[config.mk]
export PLATFORM = ihp-sg13g2
export DESIGN_NAME = credit_pool
export DESIGN_NICKNAME = d
export VERILOG_FILES = /design/src/rtl/credit_pkg.sv /design/src/rtl/credit_channel.sv /design/src/rtl/credit_pool.sv
export SDC_FILE = /design/constraint.sdc
export NUM_CORES = 1
export LEC_CHECK = 0
export ABC_AREA = 1
export BUFFER_PORTS_ARGS = -buffer_cell sg13g2_buf_4
export CAP_MARGIN = 10
export CORE_MARGIN = 25
export CORE_UTILIZATION = 40
export DETAILED_ROUTE_END_ITERATION = 6
export GPL_ROUTABILITY_DRIVEN = 0
export PLACE_DENSITY = 0.65
export SLEW_MARGIN = 10
export SYNTH_ARGS = -nofsm -noshare
export SYNTH_HDL_FRONTEND = slang
export SYNTH_SLANG_ARGS = --single-unit
[constraint.sdc]
create_clock -name clk -period 0.97 [get_ports clk]
set_input_delay 0.097 -clock clk [delete_from_list [all_inputs] [get_ports clk]]
set_output_delay 0.097 -clock clk [all_outputs]
set_load 0.05 [all_outputs]
[src/rtl/credit_pkg.sv]
// Shared types and width helpers for the credit_pool tracker.
package credit_pkg;

    // Bits needed to hold a credit count in the range 0..credits_max.
    function automatic int cnt_width(input int credits_max);
        return $clog2(credits_max + 1);
    endfunction

    // Bits needed to hold a per-cycle return in the range 0..ret_max.
    function automatic int ret_width(input int ret_max);
        return $clog2(ret_max + 1);
    endfunction

    // Per-channel status, decoded from the registered count and error flags.
    typedef struct packed {
        logic has_credit;
        logic low_credit;
        logic ovf;
        logic unf;
    } ch_status_t;

endpackage

[src/rtl/credit_channel.sv]
// One saturating credit counter with watermark decode and optional sticky
// error flags. Error flags are built only when CREDIT_POOL_ERR_EN is defined.
module credit_channel
    import credit_pkg::*;
#(
    parameter int CREDITS_MAX = 8,
    parameter int LOW_WM      = 2,
    parameter int CNT_W       = 4,
    parameter int RET_W       = 2
) (
    input  logic             clk,
    input  logic             rst,
    input  logic             take,
    input  logic [RET_W-1:0] ret_cnt,
    input  logic             err_clr,
    output logic [CNT_W-1:0] credits,
    output ch_status_t       status
);

    // Sum width covers count + largest encodable return - 1 with sign, so an
    // out-of-contract return still reaches the clamp instead of wrapping.
    localparam int SW = ((CNT_W > RET_W) ? CNT_W : RET_W) + 2;
    localparam logic signed [SW-1:0] MAX_S = SW'(CREDITS_MAX);

    logic [CNT_W-1:0]     cnt_q;
    logic [CNT_W-1:0]     cnt_d;
    logic signed [SW-1:0] sum;
    logic                 ovf_evt;
    logic                 unf_evt;
    logic                 ovf_q;
    logic                 unf_q;

    // Net the take against the return, then clamp at both bounds.
    always_comb begin
        // NOTE: every output of this block is given a default first so no
        // path leaves it unassigned, which would infer a latch.
        cnt_d   = cnt_q;
        ovf_evt = 1'b0;
        unf_evt = 1'b0;
        sum     = $signed({{(SW-CNT_W){1'b0}}, cnt_q})
                + $signed({{(SW-RET_W){1'b0}}, ret_cnt})
                - $signed({{(SW-1){1'b0}}, take});
        if (sum < 0) begin
            cnt_d   = '0;
            unf_evt = 1'b1;
        end else if (sum > MAX_S) begin
            cnt_d   = CNT_W'(CREDITS_MAX);
            ovf_evt = 1'b1;
        end else begin
            cnt_d   = sum[CNT_W-1:0];
        end
    end

    // Credit counter; reset refills the channel.
    always_ff @(posedge clk) begin
        // NOTE: sequential state uses non-blocking assignment so every
        // register samples pre-edge values regardless of block ordering.
        if (rst) cnt_q <= CNT_W'(CREDITS_MAX);
        else     cnt_q <= cnt_d;
    end

`ifdef CREDIT_POOL_ERR_EN
    // Sticky error flags; a new event in the clear cycle keeps the flag set.
    always_ff @(posedge clk) begin
        if (rst) begin
            ovf_q <= 1'b0;
            unf_q <= 1'b0;
        end else begin
            if (ovf_evt)      ovf_q <= 1'b1;
            else if (err_clr) ovf_q <= 1'b0;
            if (unf_evt)      unf_q <= 1'b1;
            else if (err_clr) unf_q <= 1'b0;
        end
    end
`else
    // Error tracking disabled: flags tied low, clear input has no effect.
    logic unused_err;
    assign unused_err = err_clr ^ ovf_evt ^ unf_evt;
    assign ovf_q      = 1'b0;
    assign unf_q      = 1'b0;
`endif

    assign credits           = cnt_q;
    assign status.has_credit = (cnt_q != '0);
    assign status.low_credit = (cnt_q <= CNT_W'(LOW_WM));
    assign status.ovf        = ovf_q;
    assign status.unf        = unf_q;

endmodule

[src/rtl/credit_pool.sv]
// Multi-channel credit tracker for the transmit side of a credit-based link.
// Optional sticky error flags are enabled with the CREDIT_POOL_ERR_EN macro.
module credit_pool
    import credit_pkg::*;
#(
    parameter int  NUM_CH      = 4,
    parameter int  CREDITS_MAX = 8,
    parameter int  RET_MAX     = 2,
    parameter int  LOW_WM      = 2,
    localparam int CNT_W       = cnt_width(CREDITS_MAX),
    localparam int RET_W       = ret_width(RET_MAX)
) (
    input  logic                    clk,
    input  logic                    rst,
    input  logic [NUM_CH-1:0]       take,
    input  logic [NUM_CH*RET_W-1:0] ret_cnt,
    input  logic                    err_clr,
    output logic [NUM_CH*CNT_W-1:0] credits,
    output logic [NUM_CH-1:0]       has_credit,
    output logic [NUM_CH-1:0]       low_credit,
    output logic                    all_full,
    output logic [NUM_CH-1:0]       err_ovf,
    output logic [NUM_CH-1:0]       err_unf
);

    ch_status_t        status [NUM_CH];
    logic [NUM_CH-1:0] full;

    for (genvar i = 0; i < NUM_CH; i++) begin : g_ch
        credit_channel #(
            .CREDITS_MAX (CREDITS_MAX),
            .LOW_WM      (LOW_WM),
            .CNT_W       (CNT_W),
            .RET_W       (RET_W)
        ) u_channel (
            .clk     (clk),
            .rst     (rst),
            .take    (take[i]),
            .ret_cnt (ret_cnt[i*RET_W +: RET_W]),
            .err_clr (err_clr),
            .credits (credits[i*CNT_W +: CNT_W]),
            .status  (status[i])
        );

        assign has_credit[i] = status[i].has_credit;
        assign low_credit[i] = status[i].low_credit;
        assign err_ovf[i]    = status[i].ovf;
        assign err_unf[i]    = status[i].unf;
        assign full[i]       = (credits[i*CNT_W +: CNT_W] == CNT_W'(CREDITS_MAX));
    end

    // Link is drained only when every channel holds its full allocation.
    assign all_full = &full;

endmodule

[ihp-sg13g2_excerpts/config.mk]
# Excerpt of ihp-sg13g2/config.mk
# The design's config.mk overrides what is set with ?=.
export DONT_USE_CELLS += \
sg13g2_lgcp_1 \
sg13g2_sighold \
sg13g2_slgcp_1 \
sg13g2_dfrbp_2
export IO_PLACER_V ?= Metal2
export IO_PLACER_H ?= Metal3
export CORE_MARGIN ?= 17.5
export PLACE_DENSITY ?= 0.65
export MIN_ROUTING_LAYER    ?= Metal2
export MAX_ROUTING_LAYER    ?= Metal5
[ihp-sg13g2_excerpts/tech.lef]
# Excerpt of ihp-sg13g2/lef/sg13g2_tech.lef
LAYER Metal2
  TYPE ROUTING ;
  DIRECTION VERTICAL ;
  PITCH 0.48 ;
  WIDTH 0.20 ;
END Metal2
LAYER Metal3
  TYPE ROUTING ;
  DIRECTION HORIZONTAL ;
  PITCH 0.42 ;
  WIDTH 0.20 ;
END Metal3
LAYER Metal4
  TYPE ROUTING ;
  DIRECTION VERTICAL ;
  PITCH 0.48 ;
  WIDTH 0.20 ;
END Metal4
LAYER Metal5
  TYPE ROUTING ;
  DIRECTION HORIZONTAL ;
  PITCH 0.42 ;
  WIDTH 0.20 ;
END Metal5
# Excerpt of ihp-sg13g2/lef/sg13g2_stdcell.lef
SITE CoreSite
  CLASS CORE ;
  SIZE 0.48 BY 3.78 ;
END CoreSite
[ihp-sg13g2_excerpts/setRC.tcl]
# Excerpt of ihp-sg13g2/setRC.tcl
# kohm/um and pF/um, for estimates until the routed wires are extracted.
set_layer_rc -layer Metal2 -resistance 2.53519E-03 -capacitance 1.69121E-04
set_layer_rc -layer Metal3 -resistance 1.54329E-03 -capacitance 1.82832E-04
set_layer_rc -layer Metal4 -resistance 6.31424E-04 -capacitance 1.66454E-04
set_layer_rc -layer Metal5 -resistance 6.84051E-04 -capacitance 8.57431E-05
set_wire_rc -signal -resistance 2.07259E-03 -capacitance 1.73072E-04
set_wire_rc -clock -resistance 2.48603E-03 -capacitance 1.44812E-04
[ihp-sg13g2_excerpts/cells.lib]
/* Excerpt of the cell library that the flow read, with its values unchanged. It holds, for a
   selection of cell families, the type with the most total area after synthesis. Some cells of the
   worst setup path after layout are included. Delay tables are given for some arcs of that path.
   Further tables are examples, with their first few index points only. Other cells, attributes and
   tables are omitted. */
/* ihp-sg13g2/lib/sg13g2_stdcell_typ_1p20V_25C.lib */
library (sg13g2_stdcell_typ_1p20V_25C) {
  delay_model : table_lookup;
  capacitive_load_unit (1,pf);
  leakage_power_unit : "1pW";
  time_unit : "1ns";
  voltage_unit : "1V";
  nom_temperature : 25;
  nom_voltage : 1.2;
  operating_conditions (sg13g2_stdcell_typ_1p20V_25C) {
    process : 1;
    temperature : 25;
    voltage : 1.2;
  }
  power_lut_template (POWER_7x7ds1) {
    variable_1 : input_transition_time;
    variable_2 : total_output_net_capacitance;
  }
  lu_table_template (TIMING_DELAY_7x7ds1) {
    variable_1 : input_net_transition;
    variable_2 : total_output_net_capacitance;
  }
  power_lut_template (passive_POWER_7x1ds1) {
    variable_1 : input_transition_time;
  }
  cell (sg13g2_buf_1) {
    area : 7.2576;
    pin (X) {
      direction : "output";
      function : "A";
      timing () {
        related_pin : "A";
        timing_sense : positive_unate;
        timing_type : combinational;
        cell_fall (TIMING_DELAY_7x7ds1) {
          index_1 ("0.0186, 0.0966, 0.174, 0.3294, 0.6408, 1.263, 2.5074");
          index_2 ("0.001, 0.0234, 0.039, 0.0648, 0.108, 0.18, 0.3");
          values ( \
            "0.0526983, 0.107891, 0.142774, 0.200168, 0.296146, 0.455843, 0.722237", \
            "0.0854813, 0.142136, 0.177085, 0.234525, 0.330515, 0.491617, 0.756459", \
            "0.105421, 0.163464, 0.198522, 0.256115, 0.352066, 0.511884, 0.778005", \
            "0.132725, 0.194589, 0.229552, 0.287209, 0.383192, 0.54323, 0.809102", \
            "0.16867, 0.237272, 0.27227, 0.32979, 0.425438, 0.585066, 0.851331", \
            "0.212305, 0.292907, 0.329177, 0.387075, 0.482603, 0.641712, 0.908017", \
            "0.262584, 0.362418, 0.402889, 0.463657, 0.559591, 0.719389, 0.985341" \
          );
        }
      }
    }
    pin (A) {
      direction : "input";
      capacitance : 0.00226339;
      rise_capacitance : 0.00229273;
      fall_capacitance : 0.00223405;
    }
  }
  cell (sg13g2_dfrbpq_1) {
    area : 48.9888;
    cell_leakage_power : 510.516;
    pin (Q) {
      direction : "output";
      function : "IQ";
    }
    pin (CLK) {
      direction : "input";
      capacitance : 0.00276968;
      rise_capacitance : 0.00296935;
      fall_capacitance : 0.00253673;
      internal_power () {
        rise_power (passive_POWER_7x1ds1) {
          index_1 ("0.0186, 0.0966");
          values ( \
            "0.0110468, 0.0106605" \
          );
        }
      }
    }
    pin (D) {
      direction : "input";
      capacitance : 0.00141962;
      rise_capacitance : 0.00140953;
      fall_capacitance : 0.00142972;
    }
    pin (RESET_B) {
      direction : "input";
      capacitance : 0.00508666;
      rise_capacitance : 0.00509659;
      fall_capacitance : 0.00507838;
    }
    ff (IQ,IQN) {
      clear : "RESET_B'";
      clocked_on : "CLK";
      next_state : "D";
    }
  }
  cell (sg13g2_inv_2) {
    area : 7.2576;
    pin (Y) {
      direction : "output";
      function : "!(A)";
      timing () {
        related_pin : "A";
        timing_sense : negative_unate;
        timing_type : combinational;
        cell_fall (TIMING_DELAY_7x7ds1) {
          index_1 ("0.0186, 0.0966, 0.174, 0.3294, 0.6408, 1.263, 2.5074");
          index_2 ("0.001, 0.0468, 0.078, 0.1296, 0.216, 0.36, 0.6");
          values ( \
            "0.0173028, 0.0716669, 0.106156, 0.163123, 0.258475, 0.417396, 0.68226", \
            "0.0342181, 0.117249, 0.15504, 0.213225, 0.308645, 0.46743, 0.732307", \
            "0.0429622, 0.15119, 0.195612, 0.259395, 0.357625, 0.516723, 0.781222", \
            "0.0539328, 0.201876, 0.259013, 0.336465, 0.4471, 0.613105, 0.878538", \
            "0.0687964, 0.27678, 0.354385, 0.456963, 0.594909, 0.787725, 1.07158", \
            "0.0883517, 0.380479, 0.491683, 0.632519, 0.819937, 1.06572, 1.40555", \
            "0.113438, 0.515765, 0.676644, 0.88139, 1.14059, 1.48104, 1.92428" \
          );
        }
      }
    }
    pin (A) {
      direction : "input";
      capacitance : 0.00567488;
      rise_capacitance : 0.0057764;
      fall_capacitance : 0.00557335;
    }
  }
  cell (sg13g2_nand2_1) {
    area : 7.2576;
    cell_leakage_power : 81.2456;
    pin (Y) {
      direction : "output";
      function : "!(A*B)";
      internal_power () {
        related_pin : "B";
        rise_power (POWER_7x7ds1) {
          index_1 ("0.0186, 0.0966, 0.174");
          index_2 ("0.001, 0.0234");
          values ( \
            "0.00191815, 0.00206323", \
            "0.00176814, 0.00192937", \
            "0.00188254, 0.00186873" \
          );
        }
      }
    }
    pin (A) {
      direction : "input";
      capacitance : 0.00288593;
      rise_capacitance : 0.00292764;
      fall_capacitance : 0.00284422;
    }
    pin (B) {
      direction : "input";
      capacitance : 0.00297812;
      rise_capacitance : 0.00309603;
      fall_capacitance : 0.0028602;
    }
  }
  cell (sg13g2_nor2_1) {
    area : 7.2576;
    pin (Y) {
      direction : "output";
      function : "!(A+B)";
      timing () {
        related_pin : "B";
        timing_sense : negative_unate;
        timing_type : combinational;
        cell_rise (TIMING_DELAY_7x7ds1) {
          index_1 ("0.0186, 0.0966, 0.174, 0.3294, 0.6408, 1.263, 2.5074");
          index_2 ("0.001, 0.0234, 0.039, 0.0648, 0.108, 0.18, 0.3");
          values ( \
            "0.0354437, 0.167884, 0.257977, 0.406183, 0.654438, 1.06774, 1.75696", \
            "0.0583183, 0.203188, 0.293381, 0.442158, 0.690831, 1.10461, 1.79402", \
            "0.0706742, 0.236449, 0.327929, 0.476635, 0.725244, 1.14, 1.82824", \
            "0.0875366, 0.294866, 0.395804, 0.54924, 0.798443, 1.21217, 1.90141", \
            "0.110238, 0.382659, 0.507416, 0.682432, 0.944948, 1.36212, 2.05097", \
            "0.139966, 0.503209, 0.664244, 0.885028, 1.19355, 1.64636, 2.34522", \
            "0.178398, 0.659607, 0.878351, 1.16965, 1.5666, 2.11326, 2.89652" \
          );
        }
      }
    }
    pin (A) {
      direction : "input";
      capacitance : 0.00304068;
      rise_capacitance : 0.00301218;
      fall_capacitance : 0.00306918;
    }
    pin (B) {
      direction : "input";
      capacitance : 0.00291906;
      rise_capacitance : 0.00299277;
      fall_capacitance : 0.00284534;
    }
  }
  cell (sg13g2_xnor2_1) {
    area : 14.5152;
    cell_leakage_power : 194.767;
    pin (Y) {
      direction : "output";
      function : "!(A^B)";
    }
    pin (A) {
      direction : "input";
      capacitance : 0.00562179;
      rise_capacitance : 0.00565498;
      fall_capacitance : 0.0055886;
    }
    pin (B) {
      direction : "input";
      capacitance : 0.00508831;
      rise_capacitance : 0.00510961;
      fall_capacitance : 0.00506701;
    }
  }
}
# Word level (Yosys, flattened, before mapping)
# Index checks and enable logic that the tools add are counted.
[op_classes]
addsub = 8
n_lt_le_gt_ge = 12
n_eq_ne = 4
mux = 8
n_reduce_logical = 9
[op_table]
columns = ["operator", "count"]
rows = [
  ["4-bit two-way mux", 8],
  ["6-bit by 5-bit greater-than comparator with 1-bit output (second input constant)", 4],
  ["6-bit by 1-bit < comparator with 1-bit output (second input constant)", 4],
  ["5-bit by 1-bit subtractor with 6-bit output", 4],
  ["4-bit by 2-bit adder with 5-bit output", 4],
  ["4-bit == test (second input constant)", 4],
  ["4-bit by 2-bit less-or-equal comparator with 1-bit output (second input constant)", 4],
  ["4-bit nonzero test", 4],
  ["3-bit OR reduction", 4],
  ["4-bit AND reduction", 1],
]
[totals]
regBits = 16
inputBits = 15
output_inout_bits = 33
word_cells = 49

# Logic depth before layout (Yosys ltp)
[logic_depth]
ltp_word = 5
ltp_mapped = 13
ltp_nobuf = 13

# Cells and area by module
# Synthesis repeated with hierarchy kept, for this count alone.
[hier_totals]
cells_unflattened = 286
hier_area_um2 = 3186.1
[by_module_without_submodules]
columns = ["module", "n_inst", "cells_each", "area_per_inst_um2", "seq_area_each_um2"]
rows = [
  ["credit_channel", 4, 65, 738.5, 196.0],
  ["credit_pool", 1, 26, 232.2, 0.0],
]

# Worst setup path before layout
# No wires, ideal clock.
[synth_path]
path_kind = "reg-to-reg"
from = "register g_ch[3].u_channel.cnt_q[0]"
to = "register g_ch[3].u_channel.cnt_q[0]"
setup_time_ns = 0.121
arrival_time_ns = 1.119
t_required_ns = 0.849
path_slack_ns = -0.270
stages_incl_launch_ff = 12
n_path_buf = 0
synth_period_minus_slack_ns = 1.240
path_cell_list = "dfrbpq_1 > xor2_1 > nand2_1 > o21ai_1 > nand2_1 > nand2_1 > nand2_1 > nand2_1 > nand2_1 > nand2_1 > nand2_2 > nor2b_1"
[synth_between]
elab_chain_cells = 4
elab_cells_between_ends = 5
cone_classes = "add/sub: 2; order compare: 2; reduce/logical: 1"
[synth_lines]
columns = ["element", "line", "text"]
rows = [
  ["from (decl)", "credit_channel.sv:25", "logic [CNT_W-1:0] cnt_q;"],
  ["from (signal assigned)", "credit_channel.sv:58", "if (rst) cnt_q <= CNT_W'(CREDITS_MAX);"],
  ["from (signal assigned)", "credit_channel.sv:59", "else cnt_q <= cnt_d;"],
  ["4-bit by 2-bit adder with 5-bit output *", "credit_channel.sv:41", "+ $signed({{(SW-RET_W){1'b0}}, ret_cnt})"],
  ["5-bit by 1-bit subtractor with 6-bit output *", "credit_channel.sv:42", "- $signed({{(SW-1){1'b0}}, take});"],
  ["6-bit by 5-bit greater-than comparator with 1-bit output / 6-bit by 1-bit < comparator with 1-bit output (equally long branches)", "credit_channel.sv:46, credit_channel.sv:43", ""],
  ["3-bit OR reduction (no line)", "-", ""],
]
# Mark *: on every way between the ends. The rest lies on a longest branch, timed or not.
# A chain may end at the register's enable or synchronous reset.

# Final worst setup path
[layout_path]
from = "register g_ch[1].u_channel.cnt_q[1]"
to = "register g_ch[1].u_channel.cnt_q[1]"
[layout_between]
elab_chain_cells = 4
elab_cells_between_ends = 5
cone_classes = "add/sub: 2; order compare: 2; reduce/logical: 1"
[layout_lines]
columns = ["element", "line"]
rows = [
  ["from (decl)", "credit_channel.sv:25"],
  ["from (signal assigned)", "credit_channel.sv:58"],
  ["from (signal assigned)", "credit_channel.sv:59"],
  ["4-bit by 2-bit adder with 5-bit output *", "credit_channel.sv:41"],
  ["5-bit by 1-bit subtractor with 6-bit output *", "credit_channel.sv:42"],
  ["6-bit by 5-bit greater-than comparator with 1-bit output / 6-bit by 1-bit < comparator with 1-bit output (equally long branches)", "credit_channel.sv:46, credit_channel.sv:43"],
  ["3-bit OR reduction (no line)", "-"],
]
# Marks and branches as above.

# The excerpt's cells in the synthesized netlist
[synth_cell_usage]
columns = ["lib_cell", "count", "total_area_um2"]
rows = [
  ["dfrbpq_1", 16, 783.8],
  ["nand2_1", 44, 319.3],
  ["xnor2_1", 19, 275.8],
  ["nor2_1", 28, 203.2],
  ["buf_1", 8, 58.1],
  ["inv_2", 6, 43.5],
  ["other types (21)", 123, 1101.3],
  ["total", 244, 2785.1],
]

# Cell delays on the worst setup path of the routed design
# With extracted wires. A load is pins plus wire; the timer also models wire resistance, so a delay can differ from the table's value at that load.
[layout_path_start]
path_kind = "reg-to-reg"
launch_clock_arrival_ns = 0.1821
[layout_arcs]
columns = ["lib_cell", "pins", "edge_in_out", "wire_delay_in_ns", "input_slew_ns", "fanout", "output_load_pF", "arc_delay_ns", "t_out_ns"]
rows = [
  ["dfrbpq_2", "CLK to Q", "rise to fall", 0.0000, 0.0357, 3, 0.0122, 0.1903, 0.3724],
  ["nor2_2", "A to Y", "fall to rise", 0.0001, 0.0321, 2, 0.0102, 0.0715, 0.4440],
  ["inv_2", "A to Y", "rise to fall", 0.0001, 0.0585, 2, 0.0089, 0.0378, 0.4819],
  ["buf_1", "A to X", "fall to fall", 0.0000, 0.0256, 2, 0.0084, 0.0738, 0.5558],
  ["nor2_1", "B to Y", "fall to rise", 0.0001, 0.0349, 2, 0.0079, 0.0816, 0.6374],
  ["inv_1", "A to Y", "rise to fall", 0.0000, 0.0822, 2, 0.0113, 0.0696, 0.7071],
  ["o21ai_1", "B1 to Y", "fall to rise", 0.0001, 0.0519, 3, 0.0132, 0.0833, 0.7905],
  ["nand3b_1", "C to Y", "rise to fall", 0.0000, 0.1609, 2, 0.0078, 0.1448, 0.9353],
  ["nand2_1", "A to Y", "fall to rise", 0.0001, 0.0967, 1, 0.0072, 0.0675, 1.0028],
  ["nand2_2", "B to Y", "rise to fall", 0.0001, 0.0521, 1, 0.0077, 0.0592, 1.0620],
  ["nand2_2", "B to Y", "fall to rise", 0.0001, 0.0404, 1, 0.0063, 0.0396, 1.1018],
  ["nand2_2", "A to Y", "rise to fall", 0.0001, 0.0408, 3, 0.0130, 0.0615, 1.1633],
  ["nor2b_1", "A to Y", "fall to rise", 0.0001, 0.0533, 1, 0.0028, 0.0566, 1.2201],
]
[layout_path_end]
arrival_time_ns = 1.2201
t_required_ns = 1.0328
path_slack_ns = -0.1873

==> results.md <==
* CP startpoint kind: flip-flop
* DR WL/cell at 16.2 um
* Crit path cell chain: nor2_2 -> inv_2 -> buf_1 -> nor2_1 -> inv_1 -> o21ai_1 -> nand3b_1 -> nand2_1 -> nand2_2 -> nand2_2 -> nand2_2 -> nor2b_1
* DRT Pass-1 Iters at 4
* Hold-fix buffers at CTS at 0
* Req. time, crit path at 1.03 ns
* Setup ws final at -0.187 ns
* # Max-Cap Violations at 0
* Starting Density at 42.5%
* Largest net degree at the start of global routing at 7
* Biggest area consumer among synthesized cells: dfrbpq_1
* Fin crit period at 1.16 ns
* Most frequent CP cell: nand2_2
* Max reg flops at 16
* Synth warnings at 1
* IO Pins at 48
* DRC Markers at 0
* Failing checks: setup timing
* Global Route Usage Sum at 4.72%
* Core area at 6550 um^2
* RSZ-0062 raised after global routing: true
* Final nets at 393
* Complex-gate fraction of the synthesized area at 5.28%
* Post-synthesis mux area share at 0%
* Status: finished, violations left
* Comb power frac at 72.0%
* Mean Syn Cell Area at 11.4 um^2
* Synth Cell Area at 2790 um^2
* Count leader, synth: nand2_1
* Hold Startpoint: rst
* Simple-gate portion of the synthesized area at 43.6%
* Yosys top cell area share at 28.1%
* DRT iter0 DRCs at 71
* Clk Latency, worst-skew pair at 0.18 ns
* First-pass GRT wire length at 9580 um
* Sequential area share after synthesis at 28.1%
* Post-synth top flop: dfrbpq_1
* Grt total ovfl at 0
* Reg-to-Reg Start: g_ch[1].u_channel.credits[1]
* CTS Root Cell: buf_4
* Power Internal at 3.55 mW
* Bufs on Longest Clock Path at 2
* Final Hold Fails at 0
* CTS tree: done
* Via count at 1669
* # diodes at 0
* Reg power frac at 22.8%
* Chip Height at 133 um
* Crit path DAT at 1.22 ns
* Critical Path End Type: flip-flop
* Worst VDD drop at 17400 uV
* Initial antenna violation count at 0
* Main combinational cell family by area after synthesis: simple AND/OR/NAND/NOR gates
* Achievable Freq at 864 MHz
* Hpwl dp at 5130 um
* Distinct cell type count after synthesis at 27
* Worst Skew at 0.000206 ns
* Fill count at 381
* Power per cell area at 1500 nW/um^2
* H-tree levels at 2
* Worst slew margin at 91.5%
* Pins Over Slew Limit at 0
* Port Buffers at 38
* Leak at 165 nW
* Fin crit share at 119%
* Die area at 17800 um^2
* Tap cells at 0
* XOR/XNOR share of the synthesized area at 12.0%
* Via density at 4.44
* Hold WC Path Type: in2reg
* WS Path Type: reg2reg
* Hold path depth at 4
* CP startpoint: g_ch[1].u_channel.credits[1]
* Slowest Stage Delay on Critical Path at 0.19 ns
* Die Span X at 133 um
* Psw at 2.94 mW
* Share of cells above drive strength 1 at 37.8%
* Crit path max fanout at 3
* Pre-CTS WS at -0.143 ns
* Clock Power Share at 5.3%
* Total placed instance area at 3940 um^2
* Cell Rows at 21
* Area Overhead vs Synth at 55.5%
* Fin area at 4330 um^2
* Slowest cell on crit path: dfrbpq_2
* Post-route ant nets at 0
* Number of max-fanout violations in the final report at 0
* DRT Wirelength at 6100 um
* Clock-pin transition on the worst setup and hold timing paths at 0.04 ns
* Vias in the first global route at 1733
* Top cells by area, synth: dfrbpq_1 28%, nand2_1 11%, xnor2_1 9.9%, nor2_1 7.3%, inv_1 6.8%
* Top post-synthesis cells by count: 44 x nand2_1, 35 x inv_1, 28 x nor2_1
* R2r worst-path depth at 12
* Clk sinks at 16
* Pin slew with the least headroom to its limit at 0.214 ns
* Flop and latch count out of synthesis at 16
* Net Sw Frac at 45.3%
* Setup-failing EPs final at 17
* Inserted Clock Buffers at 5
* Post-Syn Instances at 244
-- metrics by stage --
step	instances	utilization (%)	hold WS [ns]	power [mW]	setup TNS, ns
floorplan	266	-	0.227	4.15	-1.64
global route	376	66.1	0.142	7.01	-3.82
finish	376	66.1	0.135	6.49	-2.09
CTS	363	63.2	0.133	6.22	-1.84
detailed placement	356	60.0	0.327	5.58	-1.71
global placement	356	60.0	0.327	5.53	-1.34
-- worst paths after layout --
kind / end / slack, ns
worst max-delay path: g_ch[1].u_channel.credits[1] / -0.19
worst min-delay path: g_ch[3].u_channel.credits[0] / 0.13
worst max register to register: g_ch[1].u_channel.credits[1] / -0.19
worst min register to register: g_ch[0].u_channel.credits[3] / 0.48
-- worst max-delay path, delay by kind of cell, from the launching register on --
kind | cells | cell delay (ns)
AO/OA/AOI/OAI | 1 | 0.08
flip-flops | 1 | 0.19
buffers and inverters | 3 | 0.18
AND/OR/NAND/NOR | 8 | 0.58
-- cells in the final DEF (no fill, tap or decap) --
| master | count |
|---|---|
| a21oi_1 | 1 |
| nand3_1 | 9 |
| nor3_1 | 2 |
| buf_2 | 11 |
| nand4_1 | 4 |
| dfrbpq_1 | 3 |
| nor2b_2 | 5 |
| o21ai_1 | 5 |
| inv_2 | 9 |
| buf_4 | 38 |
| nor2_2 | 26 |
| dfrbpq_2 | 13 |
| xnor2_1 | 19 |
| nor4_1 | 1 |
| nand2b_1 | 6 |
| nor3_2 | 8 |
| nand2_1 | 31 |
| xor2_1 | 4 |
| nor2b_1 | 9 |
| buf_1 | 64 |
| and2_1 | 1 |
| nand3b_1 | 2 |
| nand2b_2 | 2 |
| inv_1 | 32 |
| buf_8 | 5 |
| a21o_1 | 1 |
| nand2_2 | 18 |
| nor2_1 | 15 |
| tielo | 8 |
| a21oi_2 | 7 |
| tiehi | 16 |
| and3_1 | 1 |
-- power by group through the flow --
| stage | logic (mW) | registers [mW] | clock network, mW |
|---|---|---|---|
| 3_5_place_dp | 4.10 | 1.48 | 0 |
| 4_1_cts | 4.39 | 1.47 | 0.353 |
| 5_1_grt | 5.12 | 1.51 | 0.389 |
| 3_3_place_gp | 4.06 | 1.47 | 0 |
| 2_1_floorplan | 2.22 | 1.93 | 0 |
| 6_report | 4.67 | 1.48 | 0.343 |
-- per-layer routing --
metal	GRT usage (%)	vias up	wire length (um)
Metal5	0	-	0
Metal4	0	0	26
Metal1	-	990	-
Metal3	7.04	8	2380
Metal2	12.5	671	3690
-- repair_timing --
item,4_1_cts,5_1_grt
endpoints found under the setup margin,22,24
gates resized for setup,25,26
pin swaps,13,31
setup buffers,2,13
-- kinds of logic (layout without fill, tap and decap cells) --
kind of cell | Yosys count | count (layout)
xor+xnor | 23 | 23
compound gates | 14 | 14
flops | 16 | 16
buf+inv | 49 | 159
other cells | 2 | 24
simple gates | 140 | 140
-- area by class of cell --
type	instances	area, um^2	share of cell area (%)
inverter	41	240	5.53
timing repair buffer	113	1160	26.8
clock buffer	5	72.6	1.68
multi-input combinational	177	1880	43.3
tie	24	174	4.02
sequential	16	807	18.6
(Power assumes the default switching activity.)
